===== src/rtl/pipe_pkg.sv =====
// Shared definitions for the inter-stage pipeline registers of the 5-stage core:
// occupancy state encoding, default payload widths and control-bundle bit positions.
package pipe_pkg;

    typedef enum logic [1:0] {
        ST_EMPTY = 2'd0,
        ST_ONE   = 2'd1,
        ST_TWO   = 2'd2
    } pipeState_t;

    localparam int PIPE_CTRL_W = 4;
    localparam int PIPE_DATA_W = 32;
    localparam int PIPE_RD_W   = 5;

    localparam int CTRL_REGWRITE = 0;
    localparam int CTRL_MEMTOREG = 1;
    localparam int CTRL_MEMWRITE = 2;
    localparam int CTRL_MEMREAD  = 3;

endpackage


===== src/rtl/pipe_entry.sv =====
// One payload slot {Ctrl, Data, Rd}. ClearCtrl zeroes only Ctrl and Rd,
// so the data words keep their last value while the slot is empty.
module pipe_entry #(
    parameter int CTRL_W    = 4,
    parameter int PAYLOAD_W = 64,
    parameter int RD_W      = 5
) (
    input  logic                 Clk,
    input  logic                 Reset,
    input  logic                 Load,
    input  logic                 ClearCtrl,
    input  logic [CTRL_W-1:0]    NewCtrl,
    input  logic [PAYLOAD_W-1:0] NewData,
    input  logic [RD_W-1:0]      NewRd,
    output logic [CTRL_W-1:0]    Ctrl,
    output logic [PAYLOAD_W-1:0] Data,
    output logic [RD_W-1:0]      Rd
);

    // NOTE: the data payload is reset too, because OutData must read 0 after reset;
    // plain pipeline data would normally be left unreset.
    // NOTE: sequential state is assigned with <= so every flop samples pre-edge values.
    always_ff @(posedge Clk) begin
        if (Reset) begin
            Ctrl <= '0;
            Data <= '0;
            Rd   <= '0;
        end else if (Load) begin
            Ctrl <= NewCtrl;
            Data <= NewData;
            Rd   <= NewRd;
        end else if (ClearCtrl) begin
            Ctrl <= '0;
            Rd   <= '0;
        end
    end

endmodule


===== src/rtl/pipe_stage_reg.sv =====
// Inter-stage pipeline register with valid/ready handshake, flush, optional
// 2-entry skid buffer (registered InReady) and a saturating bubble counter.
module pipe_stage_reg
    import pipe_pkg::*;
#(
    parameter int CTRL_W = PIPE_CTRL_W,
    parameter int DATA_W = PIPE_DATA_W,
    parameter int NDATA  = 2,
    parameter int RD_W   = PIPE_RD_W,
    parameter bit SKID   = 1'b1,
    parameter int CNT_W  = 16
) (
    input  logic                    Clk,
    input  logic                    Reset,
    input  logic                    InValid,
    output logic                    InReady,
    input  logic [CTRL_W-1:0]       InCtrl,
    input  logic [NDATA*DATA_W-1:0] InData,
    input  logic [RD_W-1:0]         InRd,
    input  logic                    Flush,
    output logic                    OutValid,
    input  logic                    OutReady,
    output logic [CTRL_W-1:0]       OutCtrl,
    output logic [NDATA*DATA_W-1:0] OutData,
    output logic [RD_W-1:0]         OutRd,
    output logic [CNT_W-1:0]        BubbleCount
);

    localparam int PAYLOAD_W = NDATA * DATA_W;
    localparam logic [CNT_W-1:0] CNT_MAX = '1;

    pipeState_t state, stateNext;
    logic inFire, outFire;
    logic mainLoad, mainClr, skidLoad, skidClr;
    logic [CTRL_W-1:0]    skidCtrl, mainNewCtrl;
    logic [PAYLOAD_W-1:0] skidData, mainNewData;
    logic [RD_W-1:0]      skidRd, mainNewRd;

    assign OutValid = (state != ST_EMPTY);
    assign inFire   = InValid & InReady;
    assign outFire  = OutValid & OutReady;

    // NOTE: every always_comb output gets a default first so no path infers a latch.
    always_comb begin
        stateNext = state;
        mainLoad  = 1'b0;
        mainClr   = 1'b0;
        skidLoad  = 1'b0;
        skidClr   = 1'b0;
        if (Flush) begin
            stateNext = ST_EMPTY;
            mainClr   = 1'b1;
            skidClr   = 1'b1;
        end else begin
            case (state)
                ST_EMPTY: if (inFire) begin
                    stateNext = ST_ONE;
                    mainLoad  = 1'b1;
                end
                ST_ONE: begin
                    if (inFire && outFire) begin
                        mainLoad = 1'b1;
                    end else if (inFire) begin
                        stateNext = ST_TWO;
                        skidLoad  = 1'b1;
                    end else if (outFire) begin
                        stateNext = ST_EMPTY;
                        mainClr   = 1'b1;
                    end
                end
                ST_TWO: if (outFire) begin
                    stateNext = ST_ONE;
                    mainLoad  = 1'b1;
                end
                default: stateNext = ST_EMPTY;
            endcase
        end
    end

    always_ff @(posedge Clk) begin
        if (Reset) state <= ST_EMPTY;
        else       state <= stateNext;
    end

    // In TWO the only way the main entry reloads is by promoting the older skid beat.
    assign mainNewCtrl = (state == ST_TWO) ? skidCtrl : InCtrl;
    assign mainNewData = (state == ST_TWO) ? skidData : InData;
    assign mainNewRd   = (state == ST_TWO) ? skidRd   : InRd;

    pipe_entry #(.CTRL_W(CTRL_W), .PAYLOAD_W(PAYLOAD_W), .RD_W(RD_W)) mainEntry (
        .Clk(Clk), .Reset(Reset), .Load(mainLoad), .ClearCtrl(mainClr),
        .NewCtrl(mainNewCtrl), .NewData(mainNewData), .NewRd(mainNewRd),
        .Ctrl(OutCtrl), .Data(OutData), .Rd(OutRd)
    );

    generate
        if (SKID) begin : gSkid
            logic inReadyQ;

            pipe_entry #(.CTRL_W(CTRL_W), .PAYLOAD_W(PAYLOAD_W), .RD_W(RD_W)) skidEntry (
                .Clk(Clk), .Reset(Reset), .Load(skidLoad), .ClearCtrl(skidClr),
                .NewCtrl(InCtrl), .NewData(InData), .NewRd(InRd),
                .Ctrl(skidCtrl), .Data(skidData), .Rd(skidRd)
            );

            always_ff @(posedge Clk) begin
                if (Reset) inReadyQ <= 1'b1;
                else       inReadyQ <= (stateNext != ST_TWO);
            end
            assign InReady = inReadyQ;
        end else begin : gNoSkid
            // Without a skid slot TWO is unreachable: InReady drops whenever a held beat stalls.
            assign skidCtrl = '0;
            assign skidData = '0;
            assign skidRd   = '0;
            assign InReady  = ~OutValid | OutReady;
        end
    endgenerate

    always_ff @(posedge Clk) begin
        if (Reset)                                  BubbleCount <= '0;
        else if (!OutValid && BubbleCount != CNT_MAX) BubbleCount <= BubbleCount + CNT_W'(1);
    end

endmodule


===== config.mk =====
export PLATFORM = asap7
export DESIGN_NAME = pipe_stage_reg
export DESIGN_NICKNAME = d
export VERILOG_FILES = /design/src/rtl/pipe_pkg.sv /design/src/rtl/pipe_entry.sv /design/src/rtl/pipe_stage_reg.sv
export SDC_FILE = /design/constraint.sdc
export NUM_CORES = 1
export LEC_CHECK = 0
export BUFFER_PORTS_ARGS = -buffer_cell BUFx4_ASAP7_75t_R
export CORE_AREA = 1 1 18.8 19
export CORNER = BC
export DETAILED_ROUTE_END_ITERATION = 10
export DIE_AREA = 0 0 19.8 20
export PLACE_DENSITY = 0.61
export SLEW_MARGIN = 20
export SYNTH_ARGS = -nofsm -noshare
export SYNTH_HDL_FRONTEND = slang
export SYNTH_SLANG_ARGS = --single-unit

===== constraint.sdc =====
# times in ps, capacitances in fF
create_clock -name Clk -period 540 [get_ports Clk]
set_input_delay 27 -clock Clk [delete_from_list [all_inputs] [get_ports Clk]]
set_output_delay 27 -clock Clk [all_outputs]
set_load 5 [all_outputs]

===== asap7_excerpts/config.mk =====
# Some lines of asap7/config.mk
# A value set with ?= is a default, which the design's own settings replace.
export DONT_USE_CELLS          = *x1p*_ASAP7* *xp*_ASAP7*
export DONT_USE_CELLS          += SDF* ICG*
export IO_PLACER_H             ?= M4
export IO_PLACER_V             ?= M5
export MIN_ROUTING_LAYER       ?= M2
export MIN_CLK_ROUTING_LAYER   ?= M4
export MAX_ROUTING_LAYER       ?= M7

===== asap7_excerpts/tech.lef =====
# Some lines of asap7/lef/asap7_tech_1x_201209.lef
LAYER M2
  TYPE ROUTING ;
  DIRECTION HORIZONTAL ;
  WIDTH 0.018 ;
  PITCH 0.045 0.036 ;
END M2
LAYER M3
  TYPE ROUTING ;
  DIRECTION VERTICAL ;
  PITCH 0.036 ;
  WIDTH 0.018 ;
END M3
LAYER M4
  TYPE ROUTING ;
  DIRECTION HORIZONTAL ;
  PITCH 0.048 ;
  WIDTH 0.024 ;
END M4
LAYER M5
  TYPE ROUTING ;
  DIRECTION VERTICAL ;
  PITCH 0.048 ;
  WIDTH 0.024 ;
END M5
LAYER M6
  TYPE ROUTING ;
  DIRECTION HORIZONTAL ;
  PITCH 0.064 ;
  WIDTH 0.032 ;
END M6
LAYER M7
  TYPE ROUTING ;
  DIRECTION VERTICAL ;
  PITCH 0.064 ;
  WIDTH 0.032 ;
  TYPE ROUTING ;
  DIRECTION VERTICAL ;
END M7
# Some lines of asap7/lef/asap7sc7p5t_28_R_1x_220121a.lef
SITE asap7sc7p5t
  CLASS CORE ;
  SIZE 0.054 BY 0.270 ;
END asap7sc7p5t

===== asap7_excerpts/setRC.tcl =====
# Some lines of asap7/setRC.tcl
# kohm/um and fF/um, for estimates until the routed wires are extracted.
set_layer_rc -layer M2 -resistance 4.62311E-02 -capacitance 1.84542E-01
set_layer_rc -layer M3 -resistance 3.63251E-02 -capacitance 1.53955E-01
set_layer_rc -layer M4 -resistance 2.03083E-02 -capacitance 1.89434E-01
set_layer_rc -layer M5 -resistance 1.93005E-02 -capacitance 1.71593E-01
set_layer_rc -layer M6 -resistance 1.18619E-02 -capacitance 1.76146E-01
set_layer_rc -layer M7 -resistance 1.25311E-02 -capacitance 1.47030E-01
set_wire_rc -signal -resistance 3.23151E-02 -capacitance 1.73323E-01
set_wire_rc -clock -resistance 5.13971E-02 -capacitance 1.44549E-01

===== asap7_excerpts/cells.lib =====
/* Excerpt of the cell library that the flow read, with its values unchanged. It holds, for a
   selection of cell families, the type with the most total area after synthesis (run 1). It also
   covers part of the worst setup path after layout (run 1). Some of that path's arcs have their
   delay table, with only the index points near the path's slews and loads. Of an arc's conditions,
   only those that set its delay on the path are kept. The other tables are samples, cut to their
   first index points. Units and nominal conditions, the same in each file, are given once. Other
   cells, attributes and tables are omitted. */
/* asap7/lib/NLDM/asap7sc7p5t_INVBUF_RVT_FF_nldm_220122.lib.gz */
library (asap7sc7p5t_INVBUF_RVT_FF_nldm_211120) {
  delay_model : table_lookup;
  capacitive_load_unit (1,ff);
  leakage_power_unit : "1pW";
  time_unit : "1ps";
  voltage_unit : "1V";
  nom_temperature : 0;
  nom_voltage : 0.77;
  operating_conditions (PVT_0P77V_0C) {
    process : 1;
    temperature : 0;
    voltage : 0.77;
  }
  lu_table_template (delay_template_7x7_x1) {
    variable_1 : input_net_transition;
    variable_2 : total_output_net_capacitance;
  }
  cell (BUFx16f_ASAP7_75t_R) {
    area : 0.32076;
    pin (Y) {
      direction : output;
      function : "A";
      timing () {
        related_pin : "A";
        timing_sense : positive_unate;
        timing_type : combinational;
        cell_fall (delay_template_7x7_x1) {
          index_1 ("10, 20, 40, 80, 160");
          index_2 ("46.08, 92.16");
          values ( \
            "24.1562, 32.3542", \
            "27.3679, 35.5631", \
            "32.7089, 40.966", \
            "40.2297, 48.6164", \
            "50.755, 59.3218" \
          );
        }
      }
    }
    pin (A) {
      direction : input;
      capacitance : 2.5975;
    }
  }
  cell (INVx2_ASAP7_75t_R) {
    area : 0.05832;
    pin (Y) {
      direction : output;
      function : "!A";
      timing () {
        related_pin : "A";
        timing_sense : negative_unate;
        timing_type : combinational;
        cell_fall (delay_template_7x7_x1) {
          index_1 ("20, 40");
          index_2 ("5.76, 11.52");
          values ( \
            "14.151, 21.0103", \
            "18.3764, 26.9845" \
          );
        }
      }
    }
    pin (A) {
      direction : input;
      capacitance : 1.32045;
    }
  }
}
/* asap7/lib/NLDM/asap7sc7p5t_OA_RVT_FF_nldm_211120.lib.gz */
library (asap7sc7p5t_OA_RVT_FF_nldm_211120) {
  lu_table_template (delay_template_7x7_x1) {
    variable_1 : input_net_transition;
    variable_2 : total_output_net_capacitance;
  }
  power_lut_template (power_template_7x7_x1) {
    variable_1 : input_transition_time;
    variable_2 : total_output_net_capacitance;
  }
  cell (OA211x2_ASAP7_75t_R) {
    area : 0.11664;
    leakage_power () {
      value : 109.87;
    }
    pin (Y) {
      direction : output;
      function : "(A1 * B * C) + (A2 * B * C)";
      timing () {
        related_pin : "B";
        timing_sense : positive_unate;
        timing_type : combinational;
        when : "(A1 * !A2 * C)";
        cell_rise (delay_template_7x7_x1) {
          index_1 ("20, 40");
          index_2 ("1.44, 2.88");
          values ( \
            "23.1398, 26.0131", \
            "26.4805, 29.3783" \
          );
        }
      }
      internal_power () {
        related_pin : "C";
        when : "(!A1 * A2 * B)";
        rise_power (power_template_7x7_x1) {
          index_1 ("5, 10");
          index_2 ("1.44, 2.88, 5.76");
          values ( \
            "0.241871, 0.248194, 0.257926", \
            "0.239628, 0.245737, 0.255553" \
          );
        }
      }
    }
    pin (A1) {
      direction : input;
      capacitance : 0.541166;
    }
    pin (A2) {
      direction : input;
      capacitance : 0.570419;
    }
    pin (B) {
      direction : input;
      capacitance : 0.437017;
    }
    pin (C) {
      direction : input;
      capacitance : 0.447261;
    }
  }
}
/* asap7/lib/NLDM/asap7sc7p5t_SIMPLE_RVT_FF_nldm_211120.lib.gz */
library (asap7sc7p5t_SIMPLE_RVT_FF_nldm_250407) {
  lu_table_template (delay_template_7x7) {
    variable_1 : input_net_transition;
    variable_2 : total_output_net_capacitance;
  }
  cell (NAND2x1_ASAP7_75t_R) {
    area : 0.08748;
    cell_leakage_power : 73.0228;
    leakage_power () {
      value : 73.0228;
    }
    pin (Y) {
      direction : output;
      function : "(!A) + (!B)";
      timing () {
        related_pin : "B";
        timing_sense : negative_unate;
        timing_type : combinational;
        cell_rise (delay_template_7x7) {
          index_1 ("40, 80, 160");
          index_2 ("0.72, 1.44");
          values ( \
            "13.3297, 16.99", \
            "18.2496, 23.0692", \
            "25.8527, 32.0535" \
          );
        }
      }
    }
    pin (A) {
      direction : input;
      capacitance : 1.07898;
    }
    pin (B) {
      direction : input;
      capacitance : 1.08055;
    }
  }
  cell (NOR2x1_ASAP7_75t_R) {
    area : 0.08748;
    cell_leakage_power : 45.8729;
    leakage_power () {
      value : 45.8729;
    }
    pin (Y) {
      direction : output;
      function : "(!A * !B)";
    }
    pin (A) {
      direction : input;
      capacitance : 1.08944;
    }
    pin (B) {
      direction : input;
      capacitance : 1.10419;
    }
  }
  cell (OR3x1_ASAP7_75t_R) {
    area : 0.08748;
    pin (Y) {
      direction : output;
      function : "(A) + (B) + (C)";
      timing () {
        related_pin : "B";
        timing_sense : positive_unate;
        timing_type : combinational;
        cell_fall (delay_template_7x7) {
          index_1 ("10, 20, 40");
          index_2 ("1.44, 2.88, 5.76");
          values ( \
            "22.8326, 27.0857, 34.4821", \
            "25.0305, 29.2927, 36.6892", \
            "28.6273, 33.0291, 40.5594" \
          );
        }
      }
    }
    pin (A) {
      direction : input;
      capacitance : 0.653695;
    }
    pin (B) {
      direction : input;
      capacitance : 0.613187;
    }
    pin (C) {
      direction : input;
      capacitance : 0.646268;
    }
  }
  cell (OR3x4_ASAP7_75t_R) {
    area : 0.13122;
    pin (Y) {
      direction : output;
      function : "(A) + (B) + (C)";
      timing () {
        related_pin : "C";
        timing_sense : positive_unate;
        timing_type : combinational;
        cell_fall (delay_template_7x7) {
          index_1 ("20, 40");
          index_2 ("2.88, 5.76, 11.52");
          values ( \
            "36.7885, 40.1743, 45.6113", \
            "40.102, 43.4789, 48.9102" \
          );
        }
      }
    }
    pin (A) {
      direction : input;
      capacitance : 0.654447;
    }
    pin (B) {
      direction : input;
      capacitance : 0.61331;
    }
    pin (C) {
      direction : input;
      capacitance : 0.642274;
    }
  }
}
/* asap7/lib/NLDM/asap7sc7p5t_SEQ_RVT_FF_nldm_220123.lib */
library (asap7sc7p5t_SEQ_RVT_FF_nldm_220123) {
  lu_table_template (delay_template_7x7) {
    variable_1 : input_net_transition;
    variable_2 : total_output_net_capacitance;
  }
  power_lut_template (passive_power_template_7x1) {
    variable_1 : input_transition_time;
  }
  cell (DFFHQNx1_ASAP7_75t_R) {
    area : 0.2916;
    leakage_power () {
      value : 150.698;
    }
    pin (QN) {
      direction : output;
      function : "IQN";
      timing () {
        related_pin : "CLK";
        timing_sense : non_unate;
        timing_type : rising_edge;
        cell_rise (delay_template_7x7) {
          index_1 ("5, 10, 20");
          index_2 ("2.88, 5.76");
          values ( \
            "42.5329, 51.6495", \
            "44.0722, 53.2093", \
            "46.6707, 55.7888" \
          );
        }
      }
    }
    pin (CLK) {
      direction : input;
      capacitance : 0.52201;
      internal_power () {
        when : "(!D * !QN)";
        fall_power (passive_power_template_7x1) {
          index_1 ("5, 10, 20");
          values ( \
            "0.729938, 0.724046, 0.718802" \
          );
        }
      }
    }
    pin (D) {
      direction : input;
      capacitance : 0.62135;
    }
    ff (IQN,IQNN) {
      clocked_on : "CLK";
      next_state : "!D";
    }
  }
}

After elaboration in Yosys (flattened, before gate mapping)

Cells that the tools add are included.
Widths: inputs -> output; s select.

Logic and storage cells: 54
Latch bits: 0
Output and inout bits: 91
Memory bits (writable): 0
Memories kept: 0
Flip-flop bits (word level): 165
Memory bits (read-only): 0

Reduce and logical (&&, ||, !) cells: 7
Shifts and indexed selects: 0
Add/sub/neg operators: 1
Div/mod/pow operators: 0
Mux-type cells: 31
Equal/unequal tests: 4
Multiply operators: 0
Bitwise logic cells: 2
$lt $le $gt $ge: 0

Operators by type and width:

| operator              | count |
|---|---|
| $mux 64               | 1 |
| $mux 5                | 5 |
| $mux 4                | 5 |
| $add 16x1->16 const B | 1 |
| $ne 16x16->1 const B  | 1 |
| $mux 1                | 12 |
| $mux 2                | 6 |
| $pmux 2 s3            | 1 |
| $reduce_bool 2->1     | 3 |
| $pmux 1 s3            | 1 |
| $and 1x1->1           | 2 |
| $eq 2x1->1 const B    | 1 |
| $eq 2x2->1 const B    | 1 |
| $logic_and 1x1->1     | 2 |
| $logic_not 2->1       | 1 |
| $ne 2x2->1 const B    | 1 |
| $logic_not 1->1       | 1 |

Longest topological paths before layout

Gate-level depths: netlist (run 1).

Depth in word-level cells: 9
Depth in mapped cells: 8
Gate-level depth less buffers: 6

By module

From an unflattened synthesis (run 1), not the netlist that was laid out.

Cells, all modules: 1081
Area total of the unflattened synthesis: 127.560 µm²

By module, submodules not included:

| module         | cells an instance | seq. area each (µm²) | area each (µm²) | instances |
|---|---|---|---|---|
| pipe_entry     | 381               | 21.287               | 47.327          | 2 |
| pipe_stage_reg | 319               | 5.540                | 32.907          | 1 |

Least setup slack after synthesis (run 1)

OpenSTA, ideal clock, no wires.

Path kind: flip-flop to flip-flop
From: register state[1]
To: register gSkid.skidEntry.Data[58]
Required time: 524.8 ps
Cell stages (with the launch flop): 8
Data arrival time: 187.8 ps
Path slack: 337.0 ps
Cells stage by stage: DFFHQNx1 -> INVx2 -> OR3x1 -> OR3x1 -> BUFx3 -> BUFx3 -> NAND2x1 -> OA211x2

Word-level cells in the longest chain between the ends: 6

Ends and longest elaborated chain:

| element                | line                 | text |
|---|---|---|
| start, declared        | pipe_stage_reg.sv:32 | `pipeState_t state, stateNext;` |
| start signal, assigned | pipe_stage_reg.sv:82 | `else state <= stateNext;` |
| $reduce_bool 2->1      | pipe_stage_reg.sv:39 | `assign OutValid = (state != ST_EMPTY);` |
| $and 1x1->1            | pipe_stage_reg.sv:41 | `assign outFire = OutValid & OutReady;` |
| $logic_and 1x1->1      | pipe_stage_reg.sv:61 | `if (inFire && outFire) begin` |
| $mux 1                 | pipe_stage_reg.sv:61 |  |
| $mux 1 (*)             | pipe_stage_reg.sv:55 | `case (state)` |
| $mux 1 (*)             | pipe_stage_reg.sv:50 | `if (Flush) begin` |
| end signal, assigned   | pipe_entry.sv:30     | `Data <= NewData;` |
| end, declared          | pipe_entry.sv:16     | `output logic [PAYLOAD_W-1:0] Data,` |

Every way passes the cells marked *; elsewhere a longest branch is shown, timed or not.
A chain may end at the register's enable or synchronous reset.

Worst setup path in the final report (run 1)

From: register state[1]
To: register gSkid.skidEntry.Data[50]

Same word-level chain as after synthesis.

Cells and area after synthesis (run 1), for the excerpt's cell types

Instances and area:

| cell                          | count | total area (µm²) |
|---|---|---|
| DFFHQNx1                      | 165   | 48.114 |
| OA211x2                       | 128   | 14.930 |
| NAND2x1                       | 142   | 12.422 |
| NOR2x1                        | 75    | 6.561 |
| OR3x1                         | 18    | 1.575 |
| INVx2                         | 1     | 0.058 |
| types not in the excerpt (26) | 311   | 25.690 |
| total                         | 840   | 109.350 |

Slew, load and delay along the final worst setup path (run 1)

Loads are pin plus wire capacitance. Wire resistance can move a delay away from a plain table lookup.

Path kind: flip-flop to flip-flop
Launch clock arrival: 62.7 ps

Arc by arc:

| cell     | pins    | edge in and out | wire delay to the input (ps) | slew at the input (ps) | fanout | load (fF) | arc delay (ps) | output arrival (ps) |
|---|---|---|---|---|---|---|---|---|
| DFFHQNx1 | CLK->QN | rise->rise      | 0.0                          | 12.8                   | 4      | 4.37      | 49.3           | 112.0 |
| INVx2    | A->Y    | rise->fall      | 0.5                          | 35.5                   | 6      | 6.63      | 18.4           | 131.0 |
| OR3x1    | B->Y    | fall->fall      | 0.3                          | 24.7                   | 4      | 3.61      | 31.9           | 163.2 |
| OR3x4    | C->Y    | fall->fall      | 0.3                          | 23.5                   | 7      | 8.48      | 42.4           | 205.9 |
| BUFx16f  | A->Y    | fall->fall      | 2.2                          | 24.4                   | 56     | 55.04     | 21.6           | 229.8 |
| BUFx16f  | A->Y    | fall->fall      | 34.8                         | 111.7                  | 54     | 51.84     | 37.8           | 302.4 |
| NAND2x1  | B->Y    | fall->rise      | 31.8                         | 102.4                  | 1      | 0.53      | 19.0           | 353.2 |
| OA211x2  | B->Y    | rise->rise      | 0.0                          | 20.7                   | 1      | 0.79      | 21.9           | 375.2 |

Data arrival time: 375.3 ps
Required time: 592.2 ps
Path slack: 216.9 ps

==> flow_metrics.tcl, run 1 <==
set metrics [dict create \
    transition_at_the_pin_with_the_smallest_max_transition_slack_ps 256 \
    worst-endpoint-required_ps 592 \
    drt_iter0_drc 138 \
    wire_length_of_the_first_global_routing_pass_mm 3.64 \
    finalMaxSlewViolations 0 \
    synthArstFlopShare_pct 0 \
    power_density_nw_per_um2 7880 \
    drt-vias-per-instance 6.44 \
    m4_length_microns 180 \
    timing.critical_path.fanout_max 56 \
    synthFlopType "DFFHQNx1_ASAP7_75t_R" \
    max_slew_margin_pct 20.0 \
    outcome "finished clean" \
    layout-drive-gt1-share_pct 51.0 \
    cts_num_sinks 165 \
    min_delay_path_depth 3 \
    area.growth.synth_to_final_pct 32.6 \
    grt_start_max_net_pins 129 \
    cts.hold.buffers_added 140 \
    antenna_left 0 \
    synthesis.yosys.warnings 1 \
    ctsRootBufferMaster "BUFx4_ASAP7_75t_R" \
    grt_usage_pct 6.96 \
    finalWirelength_mm 2.29 \
    setup_crit_path_kind "flip-flop to flip-flop" \
    rrSetupSlack_ps 217 \
    r2r_start "state[1]" \
    final_min_period_over_clock_period_pct 59.8 \
    via_count_of_the_first_global_routing_pass 7524 \
    crit-reg2reg-capture "gSkid.skidEntry.Data[50]" \
    drc 0 \
    placement.io_buffers 168 \
    total_leakage_power_nw 98.4 \
    ctsLongestPathBuffers 2 \
    count_of_max_cap_constraint_violations 0 \
    tritoncts_clock_tree "built" \
    final_period_minus_worst_setup_slack_ps 323 \
    seq_area_frac_synth_pct 44.0 \
    floorplan.rows 66 \
    timing.setup.tns_ps 0 \
    antenna-diode-count 0 \
    initial_utilization_pct 34.5 \
    register_clock_pin_slew_on_the_reported_worst_setup_and_hold_paths_ps 13 \
    place_congestion 0.545 \
    drt_pass1_iterations 4 \
    wire_per_inst_microns 1.80 \
    die_area_sq_um 396 \
    post-cts-setup-buffer-count 0 \
    synth_fp_nets 918 \
    dr_total_vias 8206 \
    die_h_microns 20 \
    m3_wirelength_mm 1.05 \
    timing.critical_path.to_type "flip-flop" \
    route.layer.m2.wl_microns 973 \
    hold_path.class "input port to flip-flop" \
    floorplan.io_pins 169 \
    net_count_of_the_finished_layout 1208 \
    final_common_cell "BUFx4_ASAP7_75t_R" \
    overall_die_width_microns 19.8 \
    fin_worst_skew_ps 4.93 \
    cts_htree_levels 4 \
    syn_area_per_cell_sq_um 0.130 \
    leading_cell_types_in_the_layout_fill_and_taps_excluded "BUFx4_ASAP7_75t_R (169), DFFHQNx1_ASAP7_75t_R (165), BUFx2_ASAP7_75t_R (160)" \
    synth_area_sq_um 109 \
    max-vdd-ir-drop_uv 3420 \
    netlist-cell-type-count 32 \
    overflow 0 \
    worstPathArrival_ps 375 \
    post-route-cell-area_sq_um 145 \
    cts_made_buffers 17 \
    holdPathEnd "gSkid.skidEntry.Data[48]" \
    placed_area_sq_um 126 \
    fmax_mhz 3090 \
    finalHoldViolCount 0 \
    setup-violations-final 0 \
    clk-insertion-delay-late_ps 64 \
    rsz_0062_raised_after_global_routing "no" \
    cts_repair_resize_count 0 \
    worstRegToRegCells 7 \
    worstHoldStart "InData[48]" \
    syn_inst 840 \
    synth_seq_cells 165 \
    place.detailed.hpwl_mm 1.40 \
    worstSetupStartpointType "flip-flop" \
    floorplan.core_area_sq_um 317 \
]
sequential cells by signal, summed over array words and instances, names as in the netlist:
| signal | cells |
|---|---|
| gSkid.skidEntry.Data | 64 |
| mainEntry.Data | 64 |
| BubbleCount | 16 |
| gSkid.skidEntry.Rd | 5 |
| mainEntry.Rd | 5 |
| gSkid.skidEntry.Ctrl | 4 |
| mainEntry.Ctrl | 4 |
| state | 2 |
| InReady | 1 |
synthesized netlist by cell type (all sizes together), types with 4 or more instances:
cell type  number  area share, %
OA21           68            6.3
OA211         128             14
OR4             5           0.49
AO32            9           0.96
NAND2         143             11
AO21           14            1.1
NOR3            4           0.59
AOI21          12            1.3
NOR2           75            6.0
AND2            7           0.67
OAI21           4           0.43
DFFHQN        165             44
AND3            9           0.72
XNOR2           6           0.93
INV            98            4.0
BUF            65            4.8
OR3            18            1.4
worst max-delay path: stages, from the launching register on:
cell,delay [ps]
DFFHQNx1_ASAP7_75t_R,49
INVx2_ASAP7_75t_R,18
OR3x1_ASAP7_75t_R,32
OR3x4_ASAP7_75t_R,42
BUFx16f_ASAP7_75t_R,22
BUFx16f_ASAP7_75t_R,38
NAND2x1_ASAP7_75t_R,19
OA211x2_ASAP7_75t_R,22
worst max-delay path by stage:
stage | from | end | slack (ps) | cells past startpoint
6_report | state[1] | gSkid.skidEntry.Data[50] | 217 | 7
5_1_grt | state[0] | mainEntry.Data[42] | 212 | 6
4_1_cts | state[1] | gSkid.skidEntry.Data[21] | 235 | 6
3_5_place_dp | state[0] | mainEntry.Data[39] | 234 | 6
3_3_place_gp | state[0] | mainEntry.Data[46] | 234 | 6
2_1_floorplan | state[1] | gSkid.skidEntry.Data[58] | 337 | 7
final cells by class:
| cell class | instances | area, sq um |
|---|---|---|
| Multi-Input combinational cell | 512 | 51.8 |
| Fill cell | 1549 | 172 |
| Clock inverter | 6 | 0.525 |
| Tap cell | 132 | 3.85 |
| Clock buffer | 26 | 5.69 |
| Timing Repair Buffer | 336 | 30.6 |
| Inverter | 98 | 4.39 |
| Sequential cell | 165 | 48.1 |
where the power goes:
part / internal [mW] / switching, mW / leakage (nW)
Combinational: 0.0874 / 0.0710 / 65.5
Sequential: 0.481 / 0.0112 / 27.0
Clock: 0.304 / 0.188 / 5.87
Total: 0.872 / 0.270 / 98.4
layer usage:
metal  GRT usage [%]  share of wire [%]  vias up
M5              2.39                4.1        0
M1                 -                  -     3379
M6                 0                  0        0
M2              16.7                 42     4374
M4              2.77                7.8      103
M3              12.5                 46      350
M7                 0                  0        -
stage by stage:
stage	instances	hold slack (ps)	utilization (%)	worst slack, ps	power, mW
finish	1275	3.88	45.8	217	1.14
global route	1275	0.0285	45.8	212	1.17
CTS	1252	0.223	44.9	235	1.15
detailed placement	1080	38.6	39.8	234	0.642
global placement	1080	38.7	39.8	234	0.642
floorplan	840	32.2	-	337	0.593
cell families after synthesis:
family          after synthesis  share of synthesized area (%)
simple gates                270                           22.4
compound gates              236                           23.9
flops                       165                           44.0
buf+inv                     163                           8.76
xor+xnor                      6                          0.933
Note: power is estimated with default switching activity, not from simulation.
==> run 2: changes to the inputs <==
--- a/config.mk
+++ b/config.mk
@@ -5,12 +5,13 @@
 export SDC_FILE = /design/constraint.sdc
 export NUM_CORES = 1
 export LEC_CHECK = 0
+export ABC_AREA = 1
 export BUFFER_PORTS_ARGS = -buffer_cell BUFx4_ASAP7_75t_R
-export CORE_AREA = 1 1 18.8 19
+export CORE_AREA = 1 1 19.6 19.8
 export CORNER = BC
 export DETAILED_ROUTE_END_ITERATION = 10
-export DIE_AREA = 0 0 19.8 20
-export PLACE_DENSITY = 0.61
+export DIE_AREA = 0 0 20.6 20.8
+export PLACE_DENSITY = 0.62
 export SLEW_MARGIN = 20
 export SYNTH_ARGS = -nofsm -noshare
 export SYNTH_HDL_FRONTEND = slang
==> constraint.sdc (replaced) <==
# times in ps, capacitances in fF
create_clock -name Clk -period 270 [get_ports Clk]
set_input_delay 13.5 -clock Clk [delete_from_list [all_inputs] [get_ports Clk]]
set_output_delay 13.5 -clock Clk [all_outputs]
set_load 5 [all_outputs]
==> run 2 against run 1 <==
Area after synthesis is 8.9% higher. Clock power is 78% higher. Setup slack worse by 190 ps. Global-route usage is 0.27 points higher. Maximum frequency is 35% higher. Largest cell class unchanged. Count of clock-buffer cells in the layout is 7 lower. Largest power group unchanged. First-iteration DRC count is 24% higher. Die area is 8.2% higher. Register-to-register slack worse by 190 ps. Critical path type unchanged.
==> flow_metrics.tcl, run 2 <==
set metrics [dict create \
    layout-drive-gt1-share_pct 42.4 \
    via_count_of_the_first_global_routing_pass 8701 \
    finalMaxSlewViolations 0 \
    overall_die_width_microns 20.6 \
    wire_per_inst_microns 1.69 \
    finalHoldViolCount 0 \
    cts_repair_resize_count 0 \
    transition_at_the_pin_with_the_smallest_max_transition_slack_ps 119 \
    finalWirelength_mm 2.43 \
    power_density_nw_per_um2 14200 \
    grt_usage_pct 7.23 \
    timing.critical_path.to_type "flip-flop" \
    synthFlopType "DFFHQNx1_ASAP7_75t_R" \
    rsz_0062_raised_after_global_routing "no" \
    outcome "finished clean" \
    syn_inst 924 \
    synthArstFlopShare_pct 0 \
    net_count_of_the_finished_layout 1368 \
    final_min_period_over_clock_period_pct 88.9 \
    die_h_microns 20.8 \
    overflow 0 \
    grt_start_max_net_pins 59 \
    clk-insertion-delay-late_ps 64 \
    floorplan.rows 69 \
    seq_area_frac_synth_pct 40.4 \
    max_slew_margin_pct 62.9 \
    synthesis.yosys.warnings 1 \
    final_common_cell "BUFx2_ASAP7_75t_R" \
    final.setup.worst_slack_ps 29.8 \
    worstSetupStartpointType "flip-flop" \
    drt_iter0_drc 171 \
    setup-violations-final 0 \
    reg_top3 "gSkid.skidEntry.Data x64, mainEntry.Data x64, BubbleCount x16" \
    leading_cell_types_in_the_layout_fill_and_taps_excluded "BUFx2_ASAP7_75t_R (221), BUFx4_ASAP7_75t_R (169), DFFHQNx1_ASAP7_75t_R (165)" \
    antenna-diode-count 0 \
    ys_top_cells_by_area "DFFHQNx1_ASAP7_75t_R (40%), AOI21x1_ASAP7_75t_R (15%), NOR2x1_ASAP7_75t_R (7.9%), OAI21x1_ASAP7_75t_R (7.5%), OA21x2_ASAP7_75t_R (6.5%)" \
    cts_made_buffers 17 \
    register_clock_pin_slew_on_the_reported_worst_setup_and_hold_paths_ps 15 \
    tritoncts_clock_tree "built" \
    antenna_left 0 \
    synth_largest_area_cell "DFFHQNx1_ASAP7_75t_R" \
    netlist-cell-type-count 27 \
    total_leakage_power_nw 95.5 \
    synth_area_sq_um 119 \
    yosysTopAreaCellShare_pct 40.4 \
    count_of_max_cap_constraint_violations 0 \
    fmax_mhz 4160 \
    area.growth.synth_to_final_pct 34.4 \
    wire_length_of_the_first_global_routing_pass_mm 4.08 \
    die_area_sq_um 428 \
    drt_pass1_iterations 4 \
    floorplan.io_pins 169 \
    pre_cts_ws_ps 45.9 \
    initial_utilization_pct 34.5 \
    hold_path.class "input port to flip-flop" \
    synth_seq_cells 165 \
    placement.io_buffers 168 \
    dr_total_vias 8809 \
    ctsRootBufferMaster "BUFx4_ASAP7_75t_R" \
    cts_htree_levels 4 \
    fin_worst_skew_ps 4.21 \
    post-cts-setup-buffer-count 0 \
    setup_crit_path_kind "flip-flop to flip-flop" \
    synth_fp_nets 1002 \
    cts_num_sinks 165 \
    syn_area_per_cell_sq_um 0.129 \
    synth.most_common_cell "DFFHQNx1_ASAP7_75t_R" \
    ctsLongestPathBuffers 2 \
    timing.setup.tns_ps 0 \
    final_period_minus_worst_setup_slack_ps 240 \
    power.total_mw 2.28 \
    timing.critical_path.fanout_max 42 \
    drt-vias-per-instance 6.12 \
    place_congestion 0.530 \
    post_synth_most_frequent_cells "DFFHQNx1_ASAP7_75t_R (165), AOI21x1_ASAP7_75t_R (155), INVx1_ASAP7_75t_R (107), NOR2x1_ASAP7_75t_R (107), OAI21x1_ASAP7_75t_R (77)" \
    place.detailed.hpwl_mm 1.70 \
    worst-endpoint-required_ps 319 \
    max-vdd-ir-drop_uv 4550 \
    floorplan.core_area_sq_um 345 \
    worstPathArrival_ps 290 \
    drc 0 \
]
run 2: cell type report:
class / instances / area, sq um
Fill cell: 1793 / 185
Sequential cell: 165 / 48.1
Timing Repair Buffer: 413 / 36.4
Clock inverter: 12 / 2.07
Tap cell: 138 / 4.02
Inverter: 113 / 5.09
Multi-Input combinational cell: 580 / 60.3
Clock buffer: 19 / 4.04
run 2: cells by family (layout without fill, tap and decap cells):
family / after synthesis / in the layout / synth area share (%)
fa+ha+maj: 1 / 1 / 0.110
flops: 165 / 165 / 40.4
xor+xnor: 3 / 3 / 0.416
compound gates: 383 / 383 / 34.7
simple gates: 193 / 193 / 15.2
buf+inv: 179 / 557 / 9.10
run 2: worst paths after layout:
check	slack, ps	from	cells after the start	endpoint
max	30	state[1]	6	mainEntry.Data[18]
min	5	InData[6]	5	gSkid.skidEntry.Data[6]
min reg2reg	36	mainEntry.Data[42]	1	mainEntry.Data[42]
max reg2reg	30	state[1]	6	mainEntry.Data[18]
run 2: per-layer routing:
metal / share of wire (%) / up-vias / GRT usage (%) / routed length, microns
M7: 0 / - / 0 / 0
M2: 43 / 4640 / 16.4 / 1060
M5: 3.7 / 0 / 2.27 / 91
M3: 46 / 320 / 14.0 / 1120
M1: - / 3746 / - / -
M6: 0 / 0 / 0 / 0
M4: 6.6 / 103 / 2.72 / 160
run 2: worst max-delay path, cell delays in order (launching register included):
cell and delay (ps):
DFFHQNx1_ASAP7_75t_R 51, INVx1_ASAP7_75t_R 19, AO21x1_ASAP7_75t_R 29, NAND3x2_ASAP7_75t_R 38, BUFx24_ASAP7_75t_R 32, OAI21x1_ASAP7_75t_R 15, AOI21x1_ASAP7_75t_R 12
run 2: timing repair:
| action | CTS | global route |
|---|---|---|
| hold buffers | 217 | 4 |
| endpoints found under the hold margin | 149 | 4 |
| endpoints found under the setup margin | 0 | 0 |
run 2: report_power, final:
part           switching, mW  internal, mW  leakage [nW]
Clock                  0.416         0.461          4.96
Combinational          0.204         0.193          63.5
Sequential            0.0306         0.970          27.0
run 2: stage by stage:
stage	instance area, sq um	hold WS, ps	std cells	utilization (%)
floorplan	119	19.1	924	-
global placement	138	36.1	1188	40.0
detailed placement	138	36.3	1188	40.0
CTS	160	1.21	1436	46.3
global route	160	0.267	1440	46.4
finish	160	4.56	1440	46.4
==> run 3: changes to the inputs <==
--- a/config.mk
+++ b/config.mk
@@ -5,13 +5,12 @@
 export SDC_FILE = /design/constraint.sdc
 export NUM_CORES = 1
 export LEC_CHECK = 0
-export ABC_AREA = 1
 export BUFFER_PORTS_ARGS = -buffer_cell BUFx4_ASAP7_75t_R
-export CORE_AREA = 1 1 19.6 19.8
+export CORE_AREA = 1 1 18.8 19
 export CORNER = BC
 export DETAILED_ROUTE_END_ITERATION = 10
-export DIE_AREA = 0 0 20.6 20.8
-export PLACE_DENSITY = 0.62
+export DIE_AREA = 0 0 19.8 20
+export PLACE_DENSITY = 0.61
 export SLEW_MARGIN = 20
 export SYNTH_ARGS = -nofsm -noshare
 export SYNTH_HDL_FRONTEND = slang
==> constraint.sdc (replaced) <==
# times in ps, capacitances in fF
create_clock -name Clk -period 230 [get_ports Clk]
set_input_delay 11.5 -clock Clk [delete_from_list [all_inputs] [get_ports Clk]]
set_output_delay 11.5 -clock Clk [all_outputs]
set_load 5 [all_outputs]
==> run 3 against run 2 <==
Sequential cell count unchanged. Routed wire length down 0.74%. Critical path depth up 1. Non-clock buffer count up 53. Total power up 14%. Count of clock-buffer cells in the layout up 4. Utilization up 2.2 points. Die area down 7.6%. Worst hold slack worse by 1.2 ps. Sequential power up 16%. Critical path type unchanged. Critical endpoint is now gSkid.skidEntry.Data[19]. Largest cell class unchanged.
==> flow_metrics.tcl, run 3 (synthesized netlist as in run 1, its figures left out) <==
set metrics [dict create \
    outcome "finished clean" \
    setup-violations-final 0 \
    floorplan.io_pins 169 \
    dr_total_vias 8783 \
    max-vdd-ir-drop_uv 5860 \
    placed_area_sq_um 129 \
    post-route-cell-area_sq_um 154 \
    fill_cells 1586 \
    fmax_mhz 4470 \
    worstSetupStartpointType "flip-flop" \
    timing.setup.tns_ps 0 \
    finalWirelength_mm 2.42 \
    cts_made_buffers 17 \
    reg_top3 "gSkid.skidEntry.Data x64, mainEntry.Data x64, BubbleCount x16" \
    area.growth.synth_to_final_pct 40.7 \
    setup_crit_path_kind "flip-flop to flip-flop" \
    register_clock_pin_slew_on_the_reported_worst_setup_and_hold_paths_ps 13 \
    ctsLongestPathBuffers 2 \
    layout-drive-gt1-share_pct 56.0 \
    die_h_microns 20 \
    floorplan.core_area_sq_um 317 \
    leading_cell_types_in_the_layout_fill_and_taps_excluded "BUFx2_ASAP7_75t_R (261), BUFx4_ASAP7_75t_R (169), DFFHQNx1_ASAP7_75t_R (165)" \
    min_delay_path_depth 4 \
    floorplan.rows 66 \
    finalMaxSlewViolations 0 \
    area_of_the_multi_input_gates_sq_um 51.8 \
    max_slew_margin_pct 71.2 \
    final_common_cell "BUFx2_ASAP7_75t_R" \
    net_count_of_the_finished_layout 1338 \
    grt_start_max_net_pins 42 \
    finish.utilization_pct 48.6 \
    drt_iter0_drc 155 \
    final_period_minus_worst_setup_slack_ps 224 \
    die_area_sq_um 396 \
    place.detailed.hpwl_mm 1.57 \
    antenna-diode-count 0 \
    rrSetupSlack_ps 6 \
    initial_utilization_pct 34.5 \
    transition_at_the_pin_with_the_smallest_max_transition_slack_ps 92.3 \
    via_count_of_the_first_global_routing_pass 8143 \
    antenna_left 0 \
    grt_usage_pct 7.35 \
    post_layout_nonfiller_instances 1405 \
    cts_num_sinks 165 \
    ctsRootBufferMaster "BUFx4_ASAP7_75t_R" \
    drc 0 \
    placement.io_buffers 168 \
    cts_htree_levels 4 \
    finalHoldViolCount 0 \
    hold_path.class "input port to flip-flop" \
    overflow 0 \
    wire_per_inst_microns 1.72 \
    count_of_max_cap_constraint_violations 0 \
    place_congestion 0.545 \
    final_min_period_over_clock_period_pct 97.2 \
    tritoncts_clock_tree "built" \
    rsz_0062_raised_after_global_routing "no" \
    worstRegToRegCells 7 \
    timing.critical_path.to_type "flip-flop" \
    regArea_sq_um 48.1 \
    power_density_nw_per_um2 16900 \
    placed_cells 1114 \
    worst-endpoint-required_ps 284 \
    worstPathArrival_ps 278 \
    timing.critical_path.fanout_max 23 \
    fin_worst_skew_ps 4.32 \
    overall_die_width_microns 19.8 \
    total_leakage_power_nw 106 \
    drt_pass1_iterations 5 \
    wire_length_of_the_first_global_routing_pass_mm 3.84 \
    clk-insertion-delay-late_ps 64 \
    drt-vias-per-instance 6.25 \
]
## run 3: critical path, stage by stage, from the launching register on
cell	delay (ps)
DFFHQNx1_ASAP7_75t_R	42
INVx2_ASAP7_75t_R	15
OR3x1_ASAP7_75t_R	32
OR3x4_ASAP7_75t_R	41
BUFx3_ASAP7_75t_R	31
NAND2x1_ASAP7_75t_R	13
OA211x2_ASAP7_75t_R	20
BUFx2_ASAP7_75t_R	13
## run 3: worst paths after layout
check / start / endpoint
worst max-delay path: state[1] / gSkid.skidEntry.Data[19]
worst min-delay path: InData[3] / mainEntry.Data[3]
worst max register to register: state[1] / gSkid.skidEntry.Data[19]
worst min register to register: mainEntry.Rd[3] / mainEntry.Rd[3]
## run 3: cell type report
| type | count | share of cell area (%) |
|---|---|---|
| Timing Repair Buffer | 466 | 26.2 |
| Sequential cell | 165 | 31.3 |
| Clock inverter | 9 | 0.483 |
| Inverter | 98 | 2.85 |
| Multi-Input combinational cell | 512 | 33.6 |
| Clock buffer | 23 | 3.08 |
| Tap cell | 132 | 2.50 |
## run 3: routing by layer
layer / vias to the layer above / GRT usage (%) / wire length (microns)
M1: 3639 / - / -
M2: 4665 / 17.0 / 1020
M3: 373 / 13.7 / 1100
M4: 106 / 2.86 / 192
M5: 0 / 2.50 / 101
M6: 0 / 0 / 0
M7: - / 0 / 0
## run 3: through the flow
stage	hold slack [ps]	setup WS, ps	total power, mW
final	3.33	6.37	2.60
after global placement	36.0	17.1	1.52
after detailed placement	36.2	16.4	1.52
after global routing	0.389	1.54	2.66
after CTS	-25.7	2.96	2.61
after floorplan	16.7	27.0	1.39
## run 3: power by group
group,internal (mW),leakage [nW],switching [mW]
registers,1.13,27.0,0.0256
clock network,0.599,5.06,0.444
logic,0.225,73.8,0.175
total,1.95,106,0.644
## run 3: repair_timing
| item | CTS | global route |
|---|---|---|
| hold buffers | 230 | 29 |
| gates resized for setup | 0 | 2 |
| setup endpoints to repair | 0 | 7 |
| hold endpoints to repair | 153 | 35 |
| setup buffers | 0 | 0 |
